==> config.mk <==
export PLATFORM = ihp-sg13g2
export DESIGN_NAME = reset_sequencer
export DESIGN_NICKNAME = d
export VERILOG_FILES = /design/src/rtl/reset_sequencer.sv
export SDC_FILE = /design/constraint.sdc
export NUM_CORES = 1
export LEC_CHECK = 0
export ABC_AREA = 1
export BUFFER_PORTS_ARGS = -buffer_cell sg13g2_buf_4
export CAP_MARGIN = 5
export CORE_MARGIN = 20
export CORE_UTILIZATION = 50
export CTS_CLUSTER_SIZE = 6
export DETAILED_ROUTE_END_ITERATION = 16
export PLACE_DENSITY_LB_ADDON = 0.25
export SETUP_SLACK_MARGIN = 0.3
export SKIP_CTS_REPAIR_TIMING = 1
export SYNTH_ARGS = -nofsm -noshare
export SYNTH_HDL_FRONTEND = slang
export SYNTH_SLANG_ARGS = --single-unit
export TNS_END_PERCENT = 10
==> constraint.sdc <==
create_clock -name clk -period 1.8 [get_ports clk]
set_clock_uncertainty 0.15 [all_clocks]
set_input_delay 0.36 -clock clk [delete_from_list [all_inputs] [get_ports clk]]
set_output_delay 0.36 -clock clk [all_outputs]
set_load 0.05 [all_outputs]
==> src/rtl/reset_sequencer.sv <==
// Board reset sequencer: timed CPU then PCIe A/B/C reset release off a slow ce timebase, with CSR restart/hold-mask.
// Outputs are registered from next-state, so they move on the same clk edge as the state; no backpressure.
module reset_sequencer #(
   parameter logic [4:0] BASE_ADDR  = 5'h1d,
   parameter logic [7:0] HOLD_TICKS = 8'd32,
   parameter logic [7:0] STEP_TICKS = 8'd4
) (
   input  logic       clk,
   input  logic       rst,
   input  logic       ce,
   input  logic       pwr_enable,
   input  logic       reset_req,
   input  logic [4:0] csr_a,
   input  logic [7:0] csr_di,
   input  logic       csr_we,
   output logic [7:0] csr_do,
   output logic       hreset,
   output logic [2:0] pcie_rst,
   output logic       done
);

   typedef enum logic [2:0] {
      S_IDLE   = 3'd0,
      S_HOLD   = 3'd1,
      S_CPU    = 3'd2,
      S_PCIE_A = 3'd3,
      S_PCIE_B = 3'd4,
      S_PCIE_C = 3'd5,
      S_RUN    = 3'd6
   } state_t;

   localparam logic [7:0] HOLD_LOAD = HOLD_TICKS - 8'd1;
   localparam logic [7:0] STEP_LOAD = STEP_TICKS - 8'd1;

   state_t     state_q, state_d;
   logic [7:0] cnt_q, cnt_d;
   logic [2:0] mask_q, mask_d;
   logic       hreset_q, hreset_d;
   logic [2:0] pcie_rst_q, pcie_rst_d;
   logic       done_q, done_d;

   logic       csr_wr;
   logic       restart;
   state_t     adv_state;
   logic [7:0] adv_load;
   logic       unused_csr_di;

   assign csr_wr        = csr_we && (csr_a == BASE_ADDR);
   assign restart       = reset_req || (csr_wr && csr_di[0]);
   assign unused_csr_di = ^csr_di[7:4];

   // Successor of the current timed state and the count it starts with.
   always_comb begin
      adv_state = state_q;
      adv_load  = 8'd0;
      case (state_q)
         S_HOLD:   begin adv_state = S_CPU;    adv_load = STEP_LOAD; end
         S_CPU:    begin adv_state = S_PCIE_A; adv_load = STEP_LOAD; end
         S_PCIE_A: begin adv_state = S_PCIE_B; adv_load = STEP_LOAD; end
         S_PCIE_B: begin adv_state = S_PCIE_C; adv_load = 8'd0;      end
         S_PCIE_C: begin adv_state = S_RUN;    adv_load = 8'd0;      end
         S_RUN:    begin adv_state = S_RUN;    adv_load = 8'd0;      end
         default:  begin adv_state = S_IDLE;   adv_load = 8'd0;      end
      endcase
   end

   // Priority: power loss, then power-up from IDLE, then restart, then ce timing.
   always_comb begin
      state_d = state_q;
      cnt_d   = cnt_q;
      mask_d  = mask_q;
      if (csr_wr) begin
         mask_d = csr_di[3:1];
      end
      if (!pwr_enable) begin
         state_d = S_IDLE;
         cnt_d   = 8'd0;
      end else if (state_q == S_IDLE) begin
         state_d = S_HOLD;
         cnt_d   = HOLD_LOAD;
      end else if (restart) begin
         state_d = S_HOLD;
         cnt_d   = HOLD_LOAD;
      end else if (ce) begin
         if (cnt_q == 8'd0) begin
            state_d = adv_state;
            cnt_d   = adv_load;
         end else begin
            cnt_d = cnt_q - 8'd1;
         end
      end
   end

   always_comb begin
      hreset_d      = (state_d == S_IDLE) || (state_d == S_HOLD);
      pcie_rst_d[0] = !(state_d inside {S_PCIE_A, S_PCIE_B, S_PCIE_C, S_RUN}) || mask_d[0];
      pcie_rst_d[1] = !(state_d inside {S_PCIE_B, S_PCIE_C, S_RUN}) || mask_d[1];
      pcie_rst_d[2] = !(state_d inside {S_PCIE_C, S_RUN}) || mask_d[2];
      done_d        = (state_d == S_RUN);
   end

   always_ff @(posedge clk) begin
      if (rst) begin
         state_q    <= S_IDLE;
         cnt_q      <= 8'd0;
         mask_q     <= 3'b000;
         hreset_q   <= 1'b1;
         pcie_rst_q <= 3'b111;
         done_q     <= 1'b0;
      end else begin
         state_q    <= state_d;
         cnt_q      <= cnt_d;
         mask_q     <= mask_d;
         hreset_q   <= hreset_d;
         pcie_rst_q <= pcie_rst_d;
         done_q     <= done_d;
      end
   end

   assign hreset   = hreset_q;
   assign pcie_rst = pcie_rst_q;
   assign done     = done_q;
   assign csr_do   = (csr_a == BASE_ADDR) ? {done_q, state_q, mask_q, 1'b0} : 8'h00;

endmodule

==> impl_metrics.yaml, run 1 <==
outcome:
  outcome: "complete, no violations"
synth:
  ys_ff_latch: 19
  ys_types: 26
  syn_avg_cell_area_sq_um: 13.5
  synth_xor_xnor_area_share_pct: 1.44
  synthMuxAreaShare_pct: 0
  ys_seq_area_share_pct: 46.1
  synth_area_sq_um: 2020
  synth_comb_area_leader: "simple AND/OR/NAND/NOR gates"
  syn_inst: 150
  synth.top_cell.area_share_pct: 46.1
  yosys-top-cells-area: "dfrbpq_1 (46%), nand2_1 (8.6%), nor2_1 (8.3%)"
  yosysTopAreaCell: "dfrbpq_1"
  yosys.area_share.simple_pct: 34.5
  synth_compound_area_share_pct: 9.52
  synth-warning-count: 1
worst_setup_path:
  worst_setup_path_start_kind: "primary input"
  cpLargestDelayFamily: "buffers and inverters"
  cp_num_cells: 7
  r2r_cells: 10
  required_ns: 1.29
  cp-end-kind: "primary output"
  cpMaxStageDelayCell: "buf_4"
  worstSetupPathType: "primary input to primary output"
  crit_chain: "buf_4 > nand2_1 > nor2b_2 > nand2_2 > buf_4 > nor2b_1 > buf_4"
  critPathMaxFanout: 5
  cp_common_cell: "buf_4"
  slowest_delay_ns: 0.14
  cp.arrival_ns: 0.95
  path_buf_inv: 3
final_layout:
  drive_above_1_share_pct: 24.9
  area_growth_pct: 31.5
  fillers: 195
  antenna_cells: 0
  multi_input_area_sq_um: 940
  fin_nets: 221
  seqCellArea_sq_um: 931
floorplan:
  num_io_pins: 32
  die-area_sq_um: 10700
  coreArea_sq_um: 3830
  dieWidth_um: 104
  fp-row-count: 16
  tap-cell-count: 0
  die_h_um: 104
  initial_core_util_pct: 52.7
global_routing:
  use_metal3_pct: 8.11
  grt_util_metal4_pct: 0.137
  busiest_layer: "Metal2"
  grt_first_pass_wirelength_mm: 5.89
  metal2_usage_pct: 13.0
  grt_antenna_before_repair: 0
  grt-ovfl-total: 0
  grt_max_degree: 9
  grt_pass1_vias: 1012
  grt_usage_pct: 5.15
routing:
  remaining_drc_errors: 0
  vias_per_cell: 5.00
  wl_per_cell_um: 18.2
  dr_total_vias: 1004
  drt_iter0_markers: 41
  wl_mm: 3.66
  antenna_left: 0
  dr.pass1.iters: 4
power_and_ir_drop:
  peakVddDrop_mv: 2.26
  powerDensity_nw_per_um2: 298
  power.static_leakage_nw: 87.7
clock_tree:
  clkTransAtPathRegs_ns: 0.05
  cts.sinks: 19
  cts_buffers: 5
  ctsHtreeMaxLevel: 2
  clock_path_buffers: 2
  tritoncts: "done"
  cts_root_buffer: "buf_2"
  insertion_delay_ns: 0.19
timing:
  slew_viol_final: 0
  drv_fanout: 0
  worst_pin_slew_ns: 0.267
  max_slew_margin_pct: 89.4
  rsz0062_at_grt: "true"
  fmax_ghz: 0.683
  setup_tns_ns: 0
  min_period_ns: 1.46
  hold_viol_final: 0
  holdWs_ns: 0.155
  period_share_pct: 81.4
  setup_violations: 0
placed_design:
  port_buffers: 26
  place.gp.congestion: 0.574
  dp_hpwl_mm: 3.05
min_path:
  min_path_cells: 2
  hp-class: "flip-flop to flip-flop"
flow_run:
  maxCapViolCount: 0
worst min-delay path, cell delays in order, from the launching register on:
cell	delay, ns
dfrbpq_1	0.19
nand2_1	0.04
a21oi_1	0.05
cells by family (layout without fill, tap and decap cells):
family                    count (synthesis)  after routing
other                                     2             20
xor gates and xnor gates                  2              2
AOI/OAI and AO/OA                        21             21
buffers and inverters                    25             58
DFF                                      19             19
and+or+nand+nor                          81             81
worst paths after layout:
check | from | to | slack [ns]
setup / recovery | csr_a[0] | csr_do[7] | 0.34
hold / removal | cnt_q[7]$_SDFFE_PP0P_ | cnt_q[6]$_SDFFE_PP0P_ | 0.15
setup reg to reg | cnt_q[0]$_SDFFE_PP0P_ | pcie_rst[0]$_SDFF_PP1_ | 0.41
hold reg to reg | cnt_q[7]$_SDFFE_PP0P_ | cnt_q[6]$_SDFFE_PP0P_ | 0.15
cell usage in the layout, fill, tap and decap left out, types with 3 or more instances in the layout:
master	count
nand3_1	9
o21ai_1	4
nor2b_1	4
nor2_2	6
a21oi_1	16
nor2_1	20
dfrbpq_1	19
buf_4	24
tiehi	19
nand4_1	3
buf_8	4
buf_2	5
nand2_1	23
nor2b_2	5
inv_1	22
per-stage QoR:
step	utilization, %	total power, mW	instance area [sq um]	setup WS (ns)	std cells
floorplan	-	0.624	2150	0.285	168
CTS	66.9	0.792	2560	0.240	198
global route	69.3	0.820	2660	0.268	201
detailed placement	65.5	0.651	2510	0.242	192
finish	69.3	0.792	2660	0.335	201
global placement	65.5	0.648	2510	0.259	192
flip-flops by register name, summed over array words and instances (netlist names):
name / cells
done: 1
hreset: 1
state_q: 3
mask_q: 3
pcie_rst: 3
cnt_q: 8
area by class of cell:
type	count	share of cell area [%]
clock inverters	1	0.205
flip-flops and latches	19	35.0
repair buffers	29	16.9
multi-input cells	104	35.4
clock buffers	5	1.71
inverters	23	5.26
tie cells	20	5.46
Yosys cell counts:
cell and number:
nor4_1 1, a22oi_1 1, nor2_1 23, nand4_1 3, nor2_2 3, xnor2_1 2, inv_8 1, nor2b_2 3
dfrbpq_1 19, nand2b_1 1, tielo 1, nand2_1 24, buf_2 1, nand2_2 1, a21oi_1 16, inv_1 21
nor3_2 2, inv_2 1, nand3b_1 2, o21ai_1 4, tiehi 1, nand3_1 9, nor2b_1 6, and2_1 1
buf_1 1, nor3_1 2
report_power, final:
group          internal (mW)  switching, mW  total [mW]
Combinational         0.0350         0.0429      0.0779
Sequential             0.563        0.00474       0.568
Clock                 0.0569         0.0887       0.146
per-layer routing:
| layer | vias to the layer above | wire length [um] | part of all wire, % |
|---|---|---|---|
| Metal5 | - | 0 | 0 |
| Metal4 | 0 | 81 | 2.2 |
| Metal3 | 18 | 1630 | 45 |
| Metal2 | 417 | 1950 | 53 |
| Metal1 | 569 | - | - |
No activity file was read; power rests on OpenSTA's default activity.
==> run 2, diff against run 1 <==
- CORE_UTILIZATION: 50 -> 48
- clock period: 1.8 -> 1.25 ns (I/O delays scaled with it)
==> run 2 against run 1 <==
  * Sequential share of layout area decreased by 4.4 points
  * Die area is 2.5% higher
  * Sequential cell count unchanged
  * The run now ends with setup timing unresolved
  * Cell area rose by 15%
  * First-iteration DRC count grew 110%
  * Largest cell class unchanged
  * Global-route usage rose by 0.38 points
==> impl_metrics.yaml, run 2 (synthesized netlist as in run 1, its figures left out) <==
routing:
  antenna_left: 0
  vias_per_cell: 5.03
  dr.pass1.iters: 4
  remaining_drc_errors: 0
  dr_total_vias: 1163
  drt_iter0_markers: 86
  wl_per_cell_um: 19.1
  wl_mm: 4.42
flow_run:
  maxCapViolCount: 0
min_path:
  min_path_cells: 2
  hold_end: "mask_q[2]$_SDFF_PP0_"
  min_from: "rst"
  hp-class: "primary input to flip-flop"
floorplan:
  die-area_sq_um: 11000
  dieWidth_um: 105
  num_io_pins: 32
  fp-row-count: 16
  initial_core_util_pct: 51.9
  die_h_um: 105
  coreArea_sq_um: 3890
  tap-cell-count: 0
timing:
  setup_violations: 6
  min_period_ns: 1.36
  setup_ws_ns: -0.106
  rsz0062_at_grt: "true"
  drv_fanout: 0
  max_slew_margin_pct: 92.6
  holdWs_ns: 0.0607
  worst_pin_slew_ns: 0.184
  fmax_ghz: 0.738
  period_share_pct: 108
  hold_viol_final: 0
  slew_viol_final: 0
final_layout:
  utilization_pct: 78.8
  top_register: "cnt_q"
  layout_commonest_cell: "buf_1"
  fillers: 175
  fin_nets: 251
  drive_above_1_share_pct: 34.2
  antenna_cells: 0
  area_growth_pct: 51.8
  largest_reg_flops: 8
  layout_common_cells: "buf_1 (28), inv_1 (20), nand2_1 (19), tiehi (19), buf_4 (16)"
  final_area_sq_um: 3060
outcome:
  violations: "setup timing"
  outcome: "finished, violations left"
placed_design:
  port_buffers: 26
  place.gp.congestion: 0.569
  dpl_cell_area_sq_um: 2770
  dp_hpwl_mm: 3.34
worst_setup_path:
  crit_chain: "nor2_2 > nand3_1 > nor3_2 > nand3_1 > nand2_1 > nand2_2 > buf_1 > nor4_1"
  r2r_cells: 8
  cpMaxStageDelayCell: "dfrbpq_2"
  reg2reg_from: "cnt_q[1]$_SDFFE_PP0P_"
  cp.arrival_ns: 1.26
  cp-end-kind: "flip-flop"
  worst_setup_path_start_kind: "flip-flop"
  worstSetupPathType: "flip-flop to flip-flop"
  r2r-end: "done$_SDFF_PP0_"
  slowest_delay_ns: 0.20
  reg2reg_slack_ns: -0.11
  critPathMaxFanout: 5
  required_ns: 1.15
  cp_common_cell: "nand3_1"
global_routing:
  grt_usage_pct: 5.53
  grt_antenna_before_repair: 0
  grt_pass1_vias: 1117
  grt_max_degree: 8
  grt-ovfl-total: 0
  grt_first_pass_wirelength_mm: 6.57
clock_tree:
  ctsHtreeMaxLevel: 2
  insertion_delay_ns: 0.19
  clkTransAtPathRegs_ns: 0.06
  tritoncts: "done"
  cts.sinks: 19
  clock_path_buffers: 2
  cts_buffers: 5
  cts_root_buffer: "buf_2"
power_and_ir_drop:
  peakVddDrop_mv: 4.51
  fin_total_pwr_mw: 1.18
  powerDensity_nw_per_um2: 386
  power.static_leakage_nw: 74.2
-- run 2: layout make-up --
class	instances	area [sq um]	area share (%)
inverter	23	143	4.68
sequential	19	940	30.7
multi-input combinational	104	1020	33.2
clock inverter	1	5.44	0.178
clock buffer	5	45.4	1.48
timing repair buffer	59	767	25.0
tie	20	145	4.74
-- run 2: worst max path at each step --
stage	start	end	slack (ns)	cells past startpoint
after global placement	csr_a[3]	pcie_rst[2]$_SDFF_PP1_	-0.08	10
final	cnt_q[1]$_SDFFE_PP0P_	done$_SDFF_PP0_	-0.11	8
after global routing	cnt_q[1]$_SDFFE_PP0P_	done$_SDFF_PP0_	-0.19	8
after CTS	cnt_q[1]$_SDFFE_PP0P_	pcie_rst[0]$_SDFF_PP1_	-0.11	10
after floorplan	cnt_q[1]$_SDFFE_PP0P_	pcie_rst[0]$_SDFF_PP1_	0.003	10
after detailed placement	csr_a[3]	pcie_rst[2]$_SDFF_PP1_	-0.1	10
-- run 2: power breakdown --
group          switching, mW  internal (mW)  total, mW
clock                  0.132         0.0820      0.214
sequential           0.00459          0.813      0.818
combinational         0.0789         0.0738      0.153
-- run 2: metrics by stage --
| stage | TNS, ns | worst slack, ns | cells |
|---|---|---|---|
| finish | -0.342 | -0.106 | 231 |
| global route | -1.09 | -0.190 | 231 |
| CTS | -0.403 | -0.115 | 225 |
| detailed placement | -0.522 | -0.0953 | 219 |
| global placement | -0.296 | -0.0765 | 219 |
| floorplan | 0 | 0.00268 | 168 |
-- run 2: critical path, delay by kind of cell (launching register included) --
kind | cells | cell delay, ns
AND/OR/NAND/NOR | 7 | 0.78
flip-flops | 1 | 0.20
buffers and inverters | 1 | 0.09
-- run 2: metal layers --
metal	wire length (um)	share of wire (%)	track usage, %	vias up
Metal1	-	-	-	632
Metal2	2400	54	14.5	504
Metal3	1820	41	8.34	27
Metal4	190	4.3	0.181	0
Metal5	0	0	0	-
==> run 3, diff against run 2 <==
--- a/config.mk
+++ b/config.mk
@@ -8,5 +8,5 @@
 export ABC_AREA = 1
 export BUFFER_PORTS_ARGS = -buffer_cell sg13g2_buf_4
-export CAP_MARGIN = 5
+export CAP_MARGIN = 20
 export CORE_MARGIN = 20
 export CORE_UTILIZATION = 48
==> constraint.sdc (replaced) <==
create_clock -name clk -period 1.25 [get_ports clk]
set_clock_uncertainty 0.15 [all_clocks]
set_input_delay 0.1875 -clock clk [delete_from_list [all_inputs] [get_ports clk]]
set_output_delay 0.1875 -clock clk [all_outputs]
set_load 0.05 [all_outputs]
==> run 3 against run 2 <==
  * Register-to-register slack worse by 0.03 ns
  * Sequential power hardly changed
  * Final cell count is 0.87% lower
  * Clock-buffer cell count is 2 higher
  * The flow still finishes with violations (setup timing)
  * First-iteration DRC count is 12% higher
  * Cell area is 3.0% lower
==> impl_metrics.yaml, run 3 (synthesized netlist as in run 1, its figures left out) <==
outcome:
  outcome: "finished, violations left"
  violations: "setup timing"
floorplan:
  die-area_sq_um: 11000
  initial_core_util_pct: 51.9
  fp-row-count: 16
  coreArea_sq_um: 3890
  die_h_um: 105
  dieWidth_um: 105
  num_io_pins: 32
  tap-cell-count: 0
final_layout:
  antenna_cells: 0
  drive_above_1_share_pct: 32.8
  fin_nets: 247
  layout_common_cells: "buf_1 (24), buf_4 (23), inv_1 (20)"
  layout_commonest_cell: "buf_1"
  area_growth_pct: 47.3
  largest_reg_flops: 8
  final_area_sq_um: 2970
  utilization_pct: 76.4
  top_register: "cnt_q"
routing:
  dr_total_vias: 1162
  dr.pass1.iters: 4
  antenna_left: 0
  wl_mm: 4.54
  wl_per_cell_um: 19.8
  drt_iter0_markers: 96
  remaining_drc_errors: 0
  vias_per_cell: 5.07
flow_run:
  maxCapViolCount: 0
timing:
  setup_tns_ns: -0.747
  fmax_ghz: 0.722
  rsz0062_at_grt: "true"
  setup_ws_ns: -0.135
  slew_viol_final: 0
  max_slew_margin_pct: 92.7
  hold_viol_final: 0
  worst_pin_slew_ns: 0.182
  min_period_ns: 1.38
  period_share_pct: 111
  holdWs_ns: 0.00872
  setup_violations: 11
  drv_fanout: 0
worst_setup_path:
  cp-end-kind: "flip-flop"
  required_ns: 1.17
  cp.arrival_ns: 1.30
  worst_setup_path_start_kind: "flip-flop"
  worstSetupPathType: "flip-flop to flip-flop"
  critPathMaxFanout: 5
clock_tree:
  cts.sinks: 19
  clock_path_buffers: 2
  insertion_delay_ns: 0.19
  ctsHtreeMaxLevel: 2
  clkTransAtPathRegs_ns: 0.06
  cts_root_buffer: "buf_2"
  tritoncts: "done"
  cts_buffers: 5
placed_design:
  dpl_cell_area_sq_um: 2680
  port_buffers: 26
  dp_hpwl_mm: 3.39
  place.gp.congestion: 0.546
  dp_slack_ns: -0.0902
global_routing:
  grt_usage_pct: 5.39
  grt_first_pass_wirelength_mm: 6.50
  grt_antenna_before_repair: 0
  grt_pass1_vias: 1102
  grt-ovfl-total: 0
  grt_max_degree: 9
power_and_ir_drop:
  powerDensity_nw_per_um2: 404
  power.static_leakage_nw: 79.3
  peakVddDrop_mv: 2.55
min_path:
  hp-class: "primary input to flip-flop"
==> run 3: through the flow <==
step / cells / power (mW)
after global placement: 213 / 0.947
final: 229 / 1.20
after CTS: 221 / 1.18
after floorplan: 168 / 0.900
after detailed placement: 213 / 0.952
after global routing: 229 / 1.24
==> run 3: layout make-up <==
cell class              count  area (sq um)
clock buffers               7          59.9
clock inverters             1          5.44
fillers                   176           916
inverters                  23           143
multi-input cells         104          1000
flip-flops and latches     19           942
tie cells                  20           145
repair buffers             55           679
==> run 3: report_power, final <==
group	total, mW	internal (mW)	switching, mW
registers	0.816	0.812	0.00428
logic	0.145	0.0664	0.0786
clock network	0.240	0.100	0.140
==> run 3: worst paths after layout <==
kind         slack (ns)                     end  cells after the start             startpoint
max reg2reg       -0.13  pcie_rst[0]$_SDFF_PP1_                     11  cnt_q[5]$_SDFFE_PP0P_
min reg2reg        0.20   cnt_q[6]$_SDFFE_PP0P_                      2  cnt_q[6]$_SDFFE_PP0P_
max               -0.13  pcie_rst[0]$_SDFF_PP1_                     11  cnt_q[5]$_SDFFE_PP0P_
min               0.009   state_q[1]$_SDFF_PP0_                      2                    rst
==> run 3: critical path, cell delays in order, from the launching register on <==
cell	delay, ns
dfrbpq_2	0.22
inv_8	0.03
nand3b_1	0.10
buf_4	0.11
nor3_2	0.16
nand3_1	0.12
nand2_1	0.06
nand2_2	0.11
inv_2	0.05
nand2_2	0.04
nand2_1	0.03
nand3_1	0.08
==> run 3: per-layer routing <==
metal	share of wire (%)	GRT usage, %	vias up	routed length [um]
Metal1	-	-	627	-
Metal2	55	13.9	496	2510
Metal3	41	8.37	39	1870
Metal4	3.6	0	0	164
Metal5	0	0	-	0
